**src/rtl/ex_muldiv_if.sv**
```systemverilog
// Handshake and result bundle between the EX stage and the iterative multiply/divide unit.
// The pipeline side is the master; the arithmetic unit is the slave.
interface ex_muldiv_if #(
    parameter int WIDTH = 32
);
    logic             start;
    logic [1:0]       op;
    logic [WIDTH-1:0] srcA;
    logic [WIDTH-1:0] srcB;
    logic             flush;
    logic             stall;
    logic             busy;
    logic             done;
    logic [WIDTH-1:0] hi;
    logic [WIDTH-1:0] lo;

    modport master (
        output start, op, srcA, srcB, flush,
        input  stall, busy, done, hi, lo
    );

    modport slave (
        input  start, op, srcA, srcB, flush,
        output stall, busy, done, hi, lo
    );
endinterface

```
**src/rtl/ex_muldiv.sv**
```systemverilog
// Iterative 32-cycle multiply/divide unit for the EX stage.
// Works on operand magnitudes and applies sign correction on the final iteration.
module ex_muldiv #(
    parameter int WIDTH = 32
) (
    input logic        clk,
    input logic        rst,
    ex_muldiv_if.slave bus
);
    typedef enum logic [1:0] {IDLE, CALC, DONE} stateT;

    stateT              state;
    stateT              nextState;
    logic [4:0]         cnt;
    logic               isDiv;
    logic               negLow;
    logic               negHigh;
    logic [WIDTH-1:0]   operand;
    logic [WIDTH-1:0]   hiReg;
    logic [WIDTH-1:0]   loReg;
    logic [2*WIDTH-1:0] acc;
    logic [2*WIDTH-1:0] stepAcc;
    logic [2*WIDTH-1:0] finalAcc;
    logic [WIDTH:0]     addSum;
    logic [WIDTH:0]     shifted;
    logic [WIDTH-1:0]   remSub;
    logic [WIDTH-1:0]   magA;
    logic [WIDTH-1:0]   magB;
    logic               signA;
    logic               signB;
    logic               stallInt;
    logic               busyInt;
    logic               doneInt;
    logic               accept;
    logic               finish;

    assign signA  = ~bus.op[0] & bus.srcA[WIDTH-1];
    assign signB  = ~bus.op[0] & bus.srcB[WIDTH-1];
    assign magA   = signA ? -bus.srcA : bus.srcA;
    assign magB   = signB ? -bus.srcB : bus.srcB;
    assign accept = (state == IDLE) && bus.start && !bus.flush;
    assign finish = (state == CALC) && !bus.flush && (cnt == 5'd31);

    always_ff @(posedge clk or posedge rst) begin
        if (rst) begin
            state <= IDLE;
        end else begin
            state <= nextState;
        end
    end

    always_comb begin
        nextState = state;
        stallInt  = 1'b0;
        busyInt   = 1'b0;
        doneInt   = 1'b0;
        case (state)
            IDLE: begin
                if (bus.start && !bus.flush) begin
                    nextState = CALC;
                    stallInt  = 1'b1;
                end
            end
            CALC: begin
                stallInt = 1'b1;
                busyInt  = 1'b1;
                if (bus.flush) begin
                    nextState = IDLE;
                end else if (cnt == 5'd31) begin
                    nextState = DONE;
                end
            end
            DONE: begin
                busyInt   = 1'b1;
                doneInt   = 1'b1;
                nextState = IDLE;
            end
            default: nextState = IDLE;
        endcase
    end

    // Multiply keeps {partial product, remaining multiplier bits} in acc;
    // divide keeps {partial remainder, dividend bits becoming quotient bits}.
    always_comb begin
        addSum  = {1'b0, acc[2*WIDTH-1:WIDTH]} + (acc[0] ? {1'b0, operand} : '0);
        shifted = {acc[2*WIDTH-1:WIDTH], acc[WIDTH-1]};
        remSub  = shifted[WIDTH-1:0] - operand;
        if (!isDiv) begin
            stepAcc = {addSum, acc[WIDTH-1:1]};
        end else if (shifted >= {1'b0, operand}) begin
            stepAcc = {remSub, acc[WIDTH-2:0], 1'b1};
        end else begin
            stepAcc = {shifted[WIDTH-1:0], acc[WIDTH-2:0], 1'b0};
        end
        if (!isDiv) begin
            finalAcc = negLow ? -stepAcc : stepAcc;
        end else begin
            finalAcc = {negHigh ? -stepAcc[2*WIDTH-1:WIDTH] : stepAcc[2*WIDTH-1:WIDTH],
                        negLow  ? -stepAcc[WIDTH-1:0]       : stepAcc[WIDTH-1:0]};
        end
    end

    // A zero divisor leaves the quotient at all ones, so its sign is never corrected.
    always_ff @(posedge clk or posedge rst) begin
        if (rst) begin
            cnt     <= 5'd0;
            isDiv   <= 1'b0;
            negLow  <= 1'b0;
            negHigh <= 1'b0;
            operand <= '0;
            acc     <= '0;
            hiReg   <= '0;
            loReg   <= '0;
        end else if (accept) begin
            cnt     <= 5'd0;
            isDiv   <= bus.op[1];
            negLow  <= bus.op[1] ? ((signA ^ signB) & (|bus.srcB)) : (signA ^ signB);
            negHigh <= bus.op[1] & signA;
            operand <= bus.op[1] ? magB : magA;
            acc     <= {{WIDTH{1'b0}}, (bus.op[1] ? magA : magB)};
        end else if (state == CALC) begin
            cnt <= cnt + 5'd1;
            acc <= stepAcc;
            if (finish) begin
                hiReg <= finalAcc[2*WIDTH-1:WIDTH];
                loReg <= finalAcc[WIDTH-1:0];
            end
        end
    end

    assign bus.stall = stallInt & ~rst;
    assign bus.busy  = busyInt;
    assign bus.done  = doneInt;
    assign bus.hi    = hiReg;
    assign bus.lo    = loReg;
endmodule

```
**src/flat_wrapper.sv**
```systemverilog
// flat-port wrapper written by rule: the top's interface ports become plain ports
module ex_muldiv_flat 
#(
    parameter int WIDTH = 32
)
  (clk, rst, bus_start, bus_op, bus_srcA, bus_srcB, bus_flush, bus_stall, bus_busy, bus_done, bus_hi, bus_lo);
  ex_muldiv_if #(.WIDTH(WIDTH)) bus_i ();
  input logic clk;
  input logic rst;
  input wire logic [$bits(bus_i.start)-1:0] bus_start;
  input wire logic [$bits(bus_i.op)-1:0] bus_op;
  input wire logic [$bits(bus_i.srcA)-1:0] bus_srcA;
  input wire logic [$bits(bus_i.srcB)-1:0] bus_srcB;
  input wire logic [$bits(bus_i.flush)-1:0] bus_flush;
  output wire logic [$bits(bus_i.stall)-1:0] bus_stall;
  output wire logic [$bits(bus_i.busy)-1:0] bus_busy;
  output wire logic [$bits(bus_i.done)-1:0] bus_done;
  output wire logic [$bits(bus_i.hi)-1:0] bus_hi;
  output wire logic [$bits(bus_i.lo)-1:0] bus_lo;
  assign bus_i.start = bus_start;
  assign bus_i.op = bus_op;
  assign bus_i.srcA = bus_srcA;
  assign bus_i.srcB = bus_srcB;
  assign bus_i.flush = bus_flush;
  assign bus_stall = bus_i.stall;
  assign bus_busy = bus_i.busy;
  assign bus_done = bus_i.done;
  assign bus_hi = bus_i.hi;
  assign bus_lo = bus_i.lo;
  ex_muldiv #(.WIDTH(WIDTH)) u_core (.clk(clk), .rst(rst), .bus(bus_i));
endmodule
```
**config.mk**
```make
export PLATFORM = ihp-sg13g2
export DESIGN_NAME = ex_muldiv_flat
export DESIGN_NICKNAME = d
export VERILOG_FILES = /design/src/rtl/ex_muldiv_if.sv /design/src/rtl/ex_muldiv.sv /design/src/flat_wrapper.sv
export SDC_FILE = /design/constraint.sdc
export NUM_CORES = 1
export LEC_CHECK = 0
export BUFFER_PORTS_ARGS = -buffer_cell sg13g2_buf_2
export CAP_MARGIN = 20
export CORE_UTILIZATION = 47
export DETAILED_ROUTE_END_ITERATION = 6
export PLACE_DENSITY = 0.72
export SETUP_SLACK_MARGIN = 0.05
export SLEW_MARGIN = 0
export SYNTH_ARGS = -nofsm -noshare
export SYNTH_HDL_FRONTEND = slang
export SYNTH_SLANG_ARGS = --single-unit
```
**constraint.sdc**
```tcl
create_clock -name clk -period 5.4 [get_ports clk]
set_input_delay 1.35 -clock clk [delete_from_list [all_inputs] [get_ports clk]]
set_output_delay 1.35 -clock clk [all_outputs]
set_load 0.01 [all_outputs]
```
**ihp-sg13g2_excerpts/config.mk**
```make
# From ihp-sg13g2/config.mk (excerpt)
# A value set with ?= is a default, which the design's own settings replace.
export DONT_USE_CELLS += \
sg13g2_lgcp_1 \
sg13g2_sighold \
sg13g2_slgcp_1 \
sg13g2_dfrbp_2
export MIN_ROUTING_LAYER    ?= Metal2
export MAX_ROUTING_LAYER    ?= Metal5
```
**ihp-sg13g2_excerpts/tech.lef**
```lef
# From ihp-sg13g2/lef/sg13g2_tech.lef (excerpt)
LAYER Metal1
  TYPE ROUTING ;
  DIRECTION HORIZONTAL ;
  PITCH 0.42 ;
  WIDTH 0.16 ;
END Metal1
LAYER Metal2
  TYPE ROUTING ;
  DIRECTION VERTICAL ;
  PITCH 0.48 ;
  WIDTH 0.20 ;
END Metal2
LAYER Metal3
  TYPE ROUTING ;
  DIRECTION HORIZONTAL ;
  PITCH 0.42 ;
  WIDTH 0.20 ;
END Metal3
LAYER Metal4
  TYPE ROUTING ;
  DIRECTION VERTICAL ;
  PITCH 0.48 ;
  WIDTH 0.20 ;
END Metal4
LAYER Metal5
  TYPE ROUTING ;
  DIRECTION HORIZONTAL ;
  PITCH 0.42 ;
  WIDTH 0.20 ;
END Metal5
# From ihp-sg13g2/lef/sg13g2_stdcell.lef (excerpt)
SITE CoreSite
  CLASS CORE ;
  SIZE 0.48 BY 3.78 ;
END CoreSite
```
**ihp-sg13g2_excerpts/setRC.tcl**
```tcl
# From ihp-sg13g2/setRC.tcl (excerpt)
# kohm/um and pF/um, for estimates until the routed wires are extracted.
set_layer_rc -layer Metal2 -resistance 2.53519E-03 -capacitance 1.69121E-04
set_layer_rc -layer Metal3 -resistance 1.54329E-03 -capacitance 1.82832E-04
set_layer_rc -layer Metal4 -resistance 6.31424E-04 -capacitance 1.66454E-04
set_layer_rc -layer Metal5 -resistance 6.84051E-04 -capacitance 8.57431E-05
set_wire_rc -signal -resistance 2.07259E-03 -capacitance 1.73072E-04
set_wire_rc -clock -resistance 2.48603E-03 -capacitance 1.44812E-04
```
**ihp-sg13g2_excerpts/cells.lib**
```liberty
/* An excerpt, not the whole library; the values are those that the flow read. Cells: for some kinds
   of gate, the type with the most total area after synthesis (run 1). It also covers part of the
   worst setup path after synthesis (run 1). Delay tables are given for some arcs of that path, cut
   to the rows and columns near its slews and loads. Of an arc's conditions, only those that set its
   delay on the path are kept. The other tables are samples, cut to their first index points.
   Everything else is left out. */
/* ihp-sg13g2/lib/sg13g2_stdcell_typ_1p20V_25C.lib */
library (sg13g2_stdcell_typ_1p20V_25C) {
  delay_model : table_lookup;
  capacitive_load_unit (1,pf);
  leakage_power_unit : "1pW";
  time_unit : "1ns";
  voltage_unit : "1V";
  nom_temperature : 25;
  nom_voltage : 1.2;
  operating_conditions (sg13g2_stdcell_typ_1p20V_25C) {
    process : 1;
    temperature : 25;
    voltage : 1.2;
  }
  power_lut_template (POWER_7x7ds1) {
    variable_1 : input_transition_time;
    variable_2 : total_output_net_capacitance;
  }
  lu_table_template (TIMING_DELAY_7x7ds1) {
    variable_1 : input_net_transition;
    variable_2 : total_output_net_capacitance;
  }
  power_lut_template (passive_POWER_7x1ds1) {
    variable_1 : input_transition_time;
  }
  cell (sg13g2_a21o_1) {
    area : 12.7008;
    pin (X) {
      direction : "output";
      function : "((A1*A2)+B1)";
      timing () {
        related_pin : "B1";
        timing_sense : positive_unate;
        timing_type : combinational;
        when : "(A1 * !A2)";
        cell_rise (TIMING_DELAY_7x7ds1) {
          index_1 ("0.0186, 0.0966");
          index_2 ("0.001, 0.0234");
          values ( \
            "0.0528939, 0.119182", \
            "0.0869486, 0.154797" \
          );
        }
      }
    }
    pin (A1) {
      direction : "input";
      capacitance : 0.00271758;
    }
    pin (A2) {
      direction : "input";
      capacitance : 0.00280734;
    }
    pin (B1) {
      direction : "input";
      capacitance : 0.00263163;
    }
  }
  cell (sg13g2_and4_1) {
    area : 14.5152;
    pin (X) {
      direction : "output";
      function : "(A*B*C*D)";
      timing () {
        related_pin : "C";
        timing_sense : positive_unate;
        timing_type : combinational;
        cell_rise (TIMING_DELAY_7x7ds1) {
          index_1 ("0.174, 0.3294");
          index_2 ("0.001, 0.0234, 0.039");
          values ( \
            "0.185561, 0.270213, 0.315775", \
            "0.219531, 0.307341, 0.353256" \
          );
        }
      }
    }
    pin (A) {
      direction : "input";
      capacitance : 0.00236977;
    }
    pin (B) {
      direction : "input";
      capacitance : 0.00249579;
    }
    pin (C) {
      direction : "input";
      capacitance : 0.00249119;
    }
    pin (D) {
      direction : "input";
      capacitance : 0.00249915;
    }
  }
  cell (sg13g2_buf_1) {
    area : 7.2576;
    cell_leakage_power : 110.317;
    pin (X) {
      direction : "output";
      function : "A";
      timing () {
        related_pin : "A";
        timing_sense : positive_unate;
        timing_type : combinational;
        cell_rise (TIMING_DELAY_7x7ds1) {
          index_1 ("0.0186, 0.0966");
          index_2 ("0.001, 0.0234");
          values ( \
            "0.0497009, 0.115315", \
            "0.0829743, 0.149228" \
          );
        }
      }
    }
    pin (A) {
      direction : "input";
      capacitance : 0.00226339;
    }
  }
  cell (sg13g2_dfrbpq_1) {
    area : 48.9888;
    cell_leakage_power : 510.516;
    pin (Q) {
      direction : "output";
      function : "IQ";
    }
    pin (CLK) {
      direction : "input";
      capacitance : 0.00276968;
      internal_power () {
        rise_power (passive_POWER_7x1ds1) {
          index_1 ("0.0186, 0.0966, 0.174");
          values ( \
            "0.0110468, 0.0106605, 0.0106869" \
          );
        }
      }
    }
    pin (D) {
      direction : "input";
      capacitance : 0.00141962;
    }
    pin (RESET_B) {
      direction : "input";
      capacitance : 0.00508666;
    }
    ff (IQ,IQN) {
      clear : "RESET_B'";
      clocked_on : "CLK";
      next_state : "D";
    }
  }
  cell (sg13g2_nand2_1) {
    area : 7.2576;
    cell_leakage_power : 81.2456;
    pin (Y) {
      direction : "output";
      function : "!(A*B)";
    }
    pin (A) {
      direction : "input";
      capacitance : 0.00288593;
    }
    pin (B) {
      direction : "input";
      capacitance : 0.00297812;
    }
  }
  cell (sg13g2_nand3_1) {
    area : 9.072;
    pin (Y) {
      direction : "output";
      function : "!(A*B*C)";
      timing () {
        related_pin : "C";
        timing_sense : negative_unate;
        timing_type : combinational;
        cell_fall (TIMING_DELAY_7x7ds1) {
          index_1 ("0.0186, 0.0966, 0.174");
          index_2 ("0.001, 0.0234, 0.039");
          values ( \
            "0.0571511, 0.192513, 0.285443", \
            "0.0828929, 0.223763, 0.317191", \
            "0.099889, 0.250183, 0.344842" \
          );
        }
      }
    }
    pin (A) {
      direction : "input";
      capacitance : 0.00287977;
    }
    pin (B) {
      direction : "input";
      capacitance : 0.00300949;
    }
    pin (C) {
      direction : "input";
      capacitance : 0.00297917;
    }
  }
  cell (sg13g2_nor4_1) {
    area : 10.8864;
    pin (Y) {
      direction : "output";
      function : "!(A+B+C+D)";
      timing () {
        related_pin : "A";
        timing_sense : negative_unate;
        timing_type : combinational;
        cell_rise (TIMING_DELAY_7x7ds1) {
          index_1 ("0.0186, 0.0966");
          index_2 ("0.001, 0.0234");
          values ( \
            "0.11587, 0.382602", \
            "0.141161, 0.408673" \
          );
        }
      }
    }
    pin (A) {
      direction : "input";
      capacitance : 0.00298675;
    }
    pin (B) {
      direction : "input";
      capacitance : 0.003003;
    }
    pin (C) {
      direction : "input";
      capacitance : 0.00297233;
    }
    pin (D) {
      direction : "input";
      capacitance : 0.00283259;
    }
  }
  cell (sg13g2_o21ai_1) {
    area : 9.072;
    cell_leakage_power : 126.64;
    pin (Y) {
      direction : "output";
      function : "!((A1+A2)*B1)";
      timing () {
        related_pin : "B1";
        timing_sense : negative_unate;
        timing_type : combinational;
        when : "(!A1 * A2)";
        cell_rise (TIMING_DELAY_7x7ds1) {
          index_1 ("0.0186, 0.0966");
          index_2 ("0.001, 0.0234");
          values ( \
            "0.0262113, 0.103863", \
            "0.049992, 0.147256" \
          );
        }
      }
      internal_power () {
        related_pin : "B1";
        rise_power (POWER_7x7ds1) {
          index_1 ("0.0186, 0.0966, 0.174");
          index_2 ("0.001, 0.0234");
          values ( \
            "0.00172614, 0.00224959", \
            "0.00156982, 0.00200902", \
            "0.00172095, 0.00186158" \
          );
        }
      }
    }
    pin (A1) {
      direction : "input";
      capacitance : 0.00337155;
    }
    pin (A2) {
      direction : "input";
      capacitance : 0.0033406;
    }
    pin (B1) {
      direction : "input";
      capacitance : 0.00320963;
    }
  }
  cell (sg13g2_xnor2_1) {
    area : 14.5152;
    cell_leakage_power : 194.767;
    pin (Y) {
      direction : "output";
      function : "!(A^B)";
      timing () {
        related_pin : "B";
        timing_sense : positive_unate;
        timing_type : combinational;
        when : "A";
        cell_rise (TIMING_DELAY_7x7ds1) {
          index_1 ("0.0186, 0.0966");
          index_2 ("0.001, 0.0234");
          values ( \
            "0.0680719, 0.134896", \
            "0.100331, 0.168662" \
          );
        }
      }
    }
    pin (A) {
      direction : "input";
      capacitance : 0.00562179;
    }
    pin (B) {
      direction : "input";
      capacitance : 0.00508831;
    }
  }
}
```
# Word level (Yosys, flattened, before mapping)
# Cells that the tools add are included.
# Widths: inputs -> output; s select.
# word_totals
regBits	170
latchBits	0
mem_bits_rw	0
romBits	0
in_bits	70
output_inout_bits	67
elab_cells	68
mem_count	0
# op_classes
n_addsub	8
n_mul	0
div	0
n_lt_le_gt_ge	1
eq_ne	5
shifts	0
mux	24
bitwise_logic	9
reduce_logical	12
# op_table
operator	count
$mux 64	6
$mux 32	7
$neg 32->32	4
$neg 64->64	1
$add 32x33->33	1
$ge 33x32->1	1
$reduce_or 32->1	1
$sub 32x32->32	1
$mux 5	2
$mux 2	3
$add 5x1->5 const B	1
$and 1x1->1	5
$eq 5x5->1 const B	1
$logic_and 1x1->1	5
$mux 1	4
$pmux 2 s2	1
$ne 3x3->1 const B	1
$not 1->1	3
$reduce_and 3->1	1
$eq 2x1->1 const B	1
$eq 2x2->1 const B	1
$logic_not 2->1	1
$ne 2x2->1 const B	1
$pmux 1 s2	1
5 further kinds	5

# Longest topological paths before layout
# Gate-level depths: netlist (run 1).
# depth
ltp_word	6
mapped_depth	22
ltp_nobuf	14

# Worst setup path after synthesis (run 1)
# OpenSTA, ideal clock, no wires.
# synth_path
kind	input to register
start	input bus_srcB[1]
end	register u_core.operand[30]
setup_time_ns	0.117
arrival_time_ns	3.414
required_time_ns	5.283
setup_slack_ns	1.869
stages	18
n_path_buf	4
cell_sequence	buf_1 nor4_1 and4_1 buf_1 nand3b_1 buf_1 nor4_2 and3_1 nand2b_1 buf_1 nor4_2 nand3b_1 or3_1 nand2_1 xnor2_1 nand3_1 o21ai_1 a21o_1
# synth_via
elab_chain_cells	3
# synth_lines
element	line_no	source
start: declaration	flat_wrapper.sv:13	input wire logic [$bits(bus_i.srcB)-1:0] bus_srcB;
$neg 32->32	ex_muldiv.sv:40	assign magB = signB ? -bus.srcB : bus.srcB;
$mux 32	ex_muldiv.sv:40	
$mux 32	ex_muldiv.sv:119	operand <= bus.op[1] ? magB : magA;
end signal: assignment	ex_muldiv.sv:119	
end: declaration	ex_muldiv.sv:18	logic [WIDTH-1:0] operand;
# No other way between the ends.
# A chain may end at the register's enable or synchronous reset.

# Worst setup path after layout (run 1)
# layout_path
start	register u_core.operand[9]
end	register u_core.hiReg[31] (netlist: u_core.bus.hi[31])
# layout_via
elab_chain_cells	6
word_cells_on_any_way	11
cone_classes	add/sub: 4; order compare: 1; mux: 6
# layout_lines
element	line_no	source
$mux 32, or another cell as far along	ex_muldiv.sv:85	addSum = {1'b0, acc[2*WIDTH-1:WIDTH]} + (acc[0] ? {1'b0, operand} : '0);
$add 32x33->33 or $mux 64 (tied branches)	ex_muldiv.sv:85, ex_muldiv.sv:90	
$mux 64 (*)	ex_muldiv.sv:88	if (!isDiv) begin
$neg 64->64 or $neg 32->32 (tied branches)	ex_muldiv.sv:96, ex_muldiv.sv:98	
$mux 64 or $mux 32 (tied branches)	ex_muldiv.sv:96, ex_muldiv.sv:98	
$mux 64 (*)	ex_muldiv.sv:95	if (!isDiv) begin
end signal: assignment	ex_muldiv.sv:125	hiReg <= finalAcc[2*WIDTH-1:WIDTH];
end: declaration	ex_muldiv.sv:19	logic [WIDTH-1:0] hiReg;
# Mark *: on every way between the ends. The rest lies on a longest branch, timed or not.

# The excerpt's cells in the synthesized netlist (run 1)
# synth_cell_usage
cell_type	count	area_um2
dfrbpq_1	170	8328.1
o21ai_1	326	2957.5
nand2_1	329	2387.8
xnor2_1	127	1843.4
buf_1	226	1640.2
nand3_1	119	1079.6
a21o_1	56	711.2
and4_1	25	362.9
nor4_1	32	348.4
types not in the excerpt (28)	1218	12709.3
all cells	2628	32368.3

# Cell delays on the worst setup path before layout (run 1)
# OpenSTA, ideal clock, no wires.
# synth_path_start
kind	input to register
input_arrival_ns	1.3500
# synth_path_arcs
cell_type	arc	edges	input_slew_ns	load_cap_pF	cell_delay_ns	t_out_ns
buf_1	A to X	fall to fall	0.0000	0.0149	0.0790	1.4290
nor4_1	A to Y	fall to rise	0.0547	0.0081	0.2124	1.6415
and4_1	C to X	rise to rise	0.1963	0.0023	0.1954	1.8368
buf_1	A to X	rise to rise	0.0384	0.0092	0.0823	1.9191
nand3b_1	B to Y	rise to fall	0.0480	0.0022	0.0733	1.9924
buf_1	A to X	fall to fall	0.0495	0.0110	0.0907	2.0831
nor4_2	D to Y	fall to rise	0.0444	0.0116	0.1348	2.2179
and3_1	B to X	rise to rise	0.1594	0.0061	0.1660	2.3840
nand2b_1	B to Y	rise to fall	0.0465	0.0022	0.0516	2.4356
buf_1	A to X	fall to fall	0.0312	0.0208	0.1070	2.5426
nor4_2	C to Y	fall to rise	0.0723	0.0151	0.1932	2.7358
nand3b_1	B to Y	rise to fall	0.1898	0.0083	0.1534	2.8892
or3_1	C to X	fall to fall	0.1127	0.0057	0.1620	3.0512
nand2_1	B to Y	fall to rise	0.0433	0.0051	0.0474	3.0985
xnor2_1	B to Y	rise to rise	0.0469	0.0063	0.0956	3.1942
nand3_1	C to Y	rise to fall	0.0875	0.0031	0.0931	3.2873
o21ai_1	B1 to Y	fall to rise	0.0752	0.0027	0.0504	3.3377
a21o_1	B1 to X	rise to rise	0.0692	0.0014	0.0762	3.4140
# synth_capture
arrival_time_ns	3.4140
required_time_ns	5.2829
setup_slack_ns	1.8690

==> impl_metrics.env, run 1 <==
export IMPL_synth_seq_area_share=0.2573
export IMPL_multi_input_area_um2=20710
export IMPL_taps=0
export IMPL_layout_commonest_cell="nand2_1"
export IMPL_place_hpwl_mm=73.54
export IMPL_slew_violations=0
export IMPL_critPathCaptureType="flop"
export IMPL_nFillCells=4102
export IMPL_cts_max_level=5
export IMPL_tns_ns=0
export IMPL_grt_pass1_vias=18466
export IMPL_powerDensity_nw_per_um2=225.9
export IMPL_grt_ovfl_total=0
export IMPL_num_antenna_cells=0
export IMPL_critPathRequiredTime_ns=5.66
export IMPL_critPathBufInv=5
export IMPL_vias=19801
export IMPL_clock_sinks=170
export IMPL_setup_viol=0
export IMPL_timing_hold_violations_final=0
export IMPL_ir_drop_mv=8.210
export IMPL_worstSkewPairLatency_ns=0.38
export IMPL_gp_congestion=0.6220
export IMPL_grt_max_degree=17
export IMPL_viasPerCell=7.206
export IMPL_cts_tree="built"
export IMPL_final_seq_area_um2=8328
export IMPL_violations="max-fanout violations"
export IMPL_p_leak_uw=2.291
export IMPL_holdPathEnd="u_core.bus.hi[27]"
export IMPL_cts_reportedPaths_clkPinSlew_ns=0.03
export IMPL_cp_slowest_cell="a221oi_1"
export IMPL_status="finished, violations left"
export IMPL_chipHeight_um=297.4
export IMPL_synth_largest_area_cell="dfrbpq_1"
export IMPL_cpLargestDelayFamily="simple AND/OR/NAND/NOR gates"
export IMPL_cts_resized=0
export IMPL_port_buffers=136
export IMPL_ant_nets=0
export IMPL_wire_per_inst_um=32.31
export IMPL_synth_seq_cells=170
export IMPL_startpoint_type="flop"
export IMPL_row_count=69
export IMPL_period_needed_ns=4.259
export IMPL_drt_total_wl_mm=88.80
export IMPL_die_area_um2=88470
export IMPL_grt_setup_unrepaired="no"
export IMPL_final_nets=2810
export IMPL_grt_pass1_wl_mm=132.4
export IMPL_max_slew_margin=0.6665
export IMPL_worst_pin_slew_ns=0.8362
export IMPL_die_x_um=297.4
export IMPL_crit_path_max_incr_delay_ns=0.50
export IMPL_drive_above_1_share=0.07751
export IMPL_synth_area_um2=32370
export IMPL_postCtsHoldBufs=0
export IMPL_drv_fanout=1
export IMPL_min_from="u_core.bus.hi[27]"
export IMPL_drtPass1Iterations=5
export IMPL_most_common_layout_cells="329 x nand2_1, 326 x o21ai_1, 252 x buf_1"
export IMPL_ff2ff_path_depth=19
export IMPL_cap_violations=0
export IMPL_synth_cells=2628
export IMPL_post_cts_repair_setup_buffers=0
export IMPL_crit_chain="buf_1 > buf_1 > nand2b_1 > a21o_1 > a21oi_1 > nand4_1 > a221oi_1 > buf_1 > nand3b_1 > buf_1 > buf_1 > a22oi_1 > nor4_2 > nand4_1 > nor4_2 > nand4_1 > nor4_2 > mux2_2 > nand2_2"
export IMPL_critPathMostFrequentCell="buf_1"
export IMPL_r2r_setup_slack_ns=1.14
export IMPL_synth_top_area_frac=0.2573
export IMPL_ys_types=37
export IMPL_critPathMaxFanout=8
export IMPL_crit_arrival_ns=4.52
export IMPL_areaGrowthSynthToFinish_pct=5.448
export IMPL_cts_buffers=49
export IMPL_drc_errors=0
export IMPL_start_util=0.4736
export IMPL_whs_path_depth=2
export IMPL_synth_nets=2698
export IMPL_yosys_warnings=1
export IMPL_critPathKind="reg2reg"
export IMPL_hold_slack_ns=0.2819
export IMPL_clock_root_buffer="buf_8"
export IMPL_io_pins=137
export IMPL_hp_class="reg2reg"
export IMPL_worst_r2r_endpoint="u_core.bus.hi[31]"
export IMPL_period_share=0.7886
export IMPL_synth_ff_type="dfrbpq_1"
export IMPL_fin_skew_ns=0.009652
export IMPL_clock_fmax_ghz=0.2348
export IMPL_coreArea_um2=68360
export IMPL_syn_avg_cell_area_um2=12.32
export IMPL_drt_iter0_drc=1694
export IMPL_clockBufferDepth=3
export IMPL_ys_top_cells_by_area="dfrbpq_1 26%, o21ai_1 9.1%, nand2_1 7.4%"
export IMPL_grt_antenna_before_repair=0
export IMPL_groute_usage_overall=0.1279
export IMPL_crit_reg2reg_launch="u_core.operand[9]"
-- kinds of logic (layout without fill, tap and decap cells) --
| logic type | Yosys count | in the layout | share of synthesized area |
|---|---|---|---|
| and+or+nand+nor | 1124 | 1124 | 0.3098 |
| AOI/OAI and AO/OA | 644 | 644 | 0.1985 |
| buffers and inverters | 415 | 535 | 0.1031 |
| xor gates and xnor gates | 204 | 204 | 0.09148 |
| DFF | 170 | 170 | 0.2573 |
| muxes | 71 | 71 | 0.03985 |
-- per-stage QoR --
stage	area, um^2	std cells	power, uW	setup WS, ns	util
detailed placement	32580	2689	6245	1.293	0.4766
CTS	34130	2748	7598	1.280	0.4994
finish	34130	2748	7712	1.141	0.4994
global placement	32580	2689	6151	1.461	0.4766
global route	34130	2748	8128	0.9213	0.4994
floorplan	32370	2628	5360	0.9522	-
-- worst register-to-register path: stages (launching register included) --
cell	delay (ns)
dfrbpq_1	0.21
buf_1	0.17
buf_1	0.18
nand2b_1	0.10
a21o_1	0.12
a21oi_1	0.10
nand4_1	0.20
a221oi_1	0.50
buf_1	0.23
nand3b_1	0.12
buf_1	0.24
buf_1	0.23
a22oi_1	0.13
nor4_2	0.23
nand4_1	0.38
nor4_2	0.21
nand4_1	0.34
nor4_2	0.20
mux2_2	0.22
nand2_2	0.03
-- state kept, by name, summed over array words and instances (netlist names) --
name / flops
u_core.acc: 64
u_core.bus.hi: 32
u_core.bus.lo: 32
u_core.cnt: 5
u_core.isDiv: 1
u_core.negHigh: 1
u_core.negLow: 1
u_core.operand: 32
u_core.state: 2
-- synthesized netlist by cell type (4+ instances only) --
cell,n
nand2b_1,58
or3_1,22
dfrbpq_1,170
nand3_1,119
nor2b_1,49
mux2_1,70
o21ai_1,326
buf_1,226
a22oi_1,63
and3_1,22
a21oi_1,150
and2_1,49
nor3_1,65
xor2_1,77
nor4_1,32
nand4_1,53
a21o_1,56
nor2_2,4
or4_1,18
inv_1,88
buf_8,7
nor2b_2,5
nand2_1,329
nor4_2,9
buf_2,63
xnor2_1,127
nor3_2,6
buf_4,30
a221oi_1,48
nand3b_1,17
nor2_1,203
and4_1,25
or2_1,37
-- power by group --
group | switching [uW] | internal, uW
logic | 2640 | 1400
clock network | 458 | 886
registers | 254 | 2070
total | 3350 | 4360
-- worst max-delay path by stage --
stage | to | startpoint | cells past startpoint
4_1_cts | u_core.bus.hi[31] | u_core.operand[9] | 19
2_1_floorplan | u_core.acc[0] | rst | 1
5_1_grt | u_core.bus.hi[31] | u_core.operand[9] | 19
3_5_place_dp | u_core.bus.hi[31] | u_core.operand[9] | 19
6_report | u_core.bus.hi[31] | u_core.operand[9] | 19
3_3_place_gp | u_core.acc[31] | bus_srcA[0] | 14
-- routing by layer --
metal	vias up	GRT usage	wire (um)	share of wire
Metal5	-	0	204	0.0023
Metal2	9205	0.3088	40240	0.45
Metal1	9339	-	-	-
Metal4	33	0.01866	10110	0.11
Metal3	1224	0.1970	38240	0.43
-- layout make-up --
class,instances,area share
clock buffer,49,0.04407
multi-input combinational,2043,0.6066
timing repair buffer,388,0.08973
sequential,170,0.2440
inverter,88,0.01403
clock inverter,10,0.001595
Note: power is estimated with default switching activity, not from simulation.
==> run 2: changes to the inputs <==
Settings changed: PLACE_DENSITY 0.72 to 0.74.
Clock period 5.4 ns to 3.8 ns, I/O delays scaled along.
==> impl_metrics.env, run 2 (synthesized netlist as in run 1, its figures left out) <==
export IMPL_cts_reportedPaths_clkPinSlew_ns=0.03
export IMPL_grt_pass1_vias=18551
export IMPL_chipHeight_um=297.4
export IMPL_worstSetupStartpoint="u_core.operand[14]"
export IMPL_grt_ovfl_total=0
export IMPL_wire_per_inst_um=32.54
export IMPL_worst_pin_slew_ns=0.4888
export IMPL_row_count=69
export IMPL_powerDensity_nw_per_um2=321.7
export IMPL_grt_max_degree=17
export IMPL_num_antenna_cells=0
export IMPL_status="finished, violations left"
export IMPL_regMostFlops="u_core.acc"
export IMPL_period_share=0.9288
export IMPL_ir_drop_mv=6.686
export IMPL_critPathRequiredTime_ns=4.05
export IMPL_crit_arrival_ns=3.78
export IMPL_min_from="u_core.bus.lo[30]"
export IMPL_place_inst=2713
export IMPL_clockBufferDepth=3
export IMPL_swShare=0.4342
export IMPL_drv_fanout=1
export IMPL_worstSkewPairLatency_ns=0.38
export IMPL_cts_tree="built"
export IMPL_fin_cells=2772
export IMPL_largest_reg_flops=64
export IMPL_taps=0
export IMPL_clock_fmax_ghz=0.2833
export IMPL_cts_max_level=5
export IMPL_postCtsHoldBufs=0
export IMPL_stdcell_area_um2=34330
export IMPL_drt_total_wl_mm=90.19
export IMPL_slew_violations=0
export IMPL_grt_setup_unrepaired="no"
export IMPL_ant_nets=0
export IMPL_period_needed_ns=3.529
export IMPL_coreArea_um2=68360
export IMPL_comb_power_share=0.527
export IMPL_die_area_um2=88470
export IMPL_timing_hold_violations_final=0
export IMPL_layout_commonest_cell="nand2_1"
export IMPL_max_slew_margin=0.8050
export IMPL_drc_errors=0
export IMPL_power_uw=11050
export IMPL_clock_power_share=0.172
export IMPL_groute_usage_overall=0.1292
export IMPL_most_common_layout_cells="329 x nand2_1, 326 x o21ai_1, 269 x buf_1"
export IMPL_clock_root_buffer="buf_8"
export IMPL_nFillCells=4121
export IMPL_critPathCaptureType="flop"
export IMPL_areaGrowthSynthToFinish_pct=6.065
export IMPL_critPathKind="reg2reg"
export IMPL_start_util=0.4736
export IMPL_io_pins=137
export IMPL_critPathMaxFanout=7
export IMPL_cap_violations=0
export IMPL_tns_ns=0
export IMPL_die_x_um=297.4
export IMPL_post_cts_repair_setup_buffers=0
export IMPL_cts_buffers=49
export IMPL_grt_antenna_before_repair=0
export IMPL_final_core_util=0.5023
export IMPL_fin_skew_ns=0.01730
export IMPL_port_buffers=136
export IMPL_vias=20203
export IMPL_gp_congestion=0.5974
export IMPL_drtPass1Iterations=5
export IMPL_final_nets=2834
export IMPL_place_hpwl_mm=74.96
export IMPL_place_area_um2=32780
export IMPL_drive_above_1_share=0.07973
export IMPL_clock_sinks=170
export IMPL_cts_resized=0
export IMPL_power_switching_uw=4796
export IMPL_drt_iter0_drc=1925
export IMPL_hp_class="reg2reg"
export IMPL_viasPerCell=7.288
export IMPL_p_leak_uw=2.276
export IMPL_seqPwrFrac=0.301
export IMPL_grt_pass1_wl_mm=133.9
export IMPL_internal_power_uw=6248
export IMPL_violations="max-fanout violations"
export IMPL_startpoint_type="flop"
export IMPL_setup_viol=0
export IMPL_crit_reg2reg_launch="u_core.operand[14]"
## run 2: path summary, 6_finish.rpt
check,to,slack [ns],cells past startpoint
setup reg to reg,u_core.bus.hi[31],0.27,16
max in group asynchronous,u_core.bus.hi[27],2.05,6
hold reg to reg,u_core.bus.lo[30],0.28,2
min in group asynchronous,u_core.cnt[4],0.88,2
setup / recovery,u_core.bus.hi[31],0.27,16
hold / removal,u_core.bus.lo[30],0.28,2
## run 2: metal layers
layer | wire length (um) | part of all wire | track usage
Metal2 | 42020 | 0.47 | 0.3216
Metal5 | 237 | 0.0026 | 0
Metal4 | 10400 | 0.12 | 0.01929
Metal3 | 37530 | 0.42 | 0.1912
## run 2: power groups by stage
stage | Sequential (uW) | Combinational [uW] | Clock, uW
floorplan | 3030 | 4570 | 0
global placement | 3320 | 5490 | 0
detailed placement | 3340 | 5610 | 0
CTS | 3320 | 5640 | 1900
global route | 3370 | 6260 | 1980
finish | 3330 | 5820 | 1900
## run 2: critical path, cell delays in order, from the launching register on
cell and delay [ns]:
dfrbpq_1 0.27, xnor2_1 0.21, nand4_1 0.26, nor2_2 0.24, nor2b_2 0.16, a221oi_1 0.17
nand3b_1 0.38, buf_1 0.17, a221oi_1 0.16, or4_1 0.15, nand4_1 0.25, nor4_2 0.25
nand3b_1 0.15, buf_1 0.18, nor4_2 0.17, mux2_2 0.22, nand2_2 0.03
## run 2: per-stage QoR
step                      worst slack, ns  hold slack [ns]
final                              0.2706           0.2793
after global routing              0.05365           0.2964
after CTS                          0.3306           0.2827
after detailed placement           0.2469           0.2750
after global placement             0.3147           0.2753
after floorplan                    0.6690           0.2872
## run 2: area by class of cell
| cell class | count | area, um^2 | area share |
|---|---|---|---|
| Inverter | 88 | 480.8 | 0.01400 |
| Clock inverter | 10 | 54.43 | 0.001585 |
| Sequential cell | 170 | 8328 | 0.2426 |
| Timing Repair Buffer | 412 | 3260 | 0.09496 |
| Clock buffer | 49 | 1504 | 0.04381 |
| Multi-Input combinational cell | 2043 | 20710 | 0.6031 |
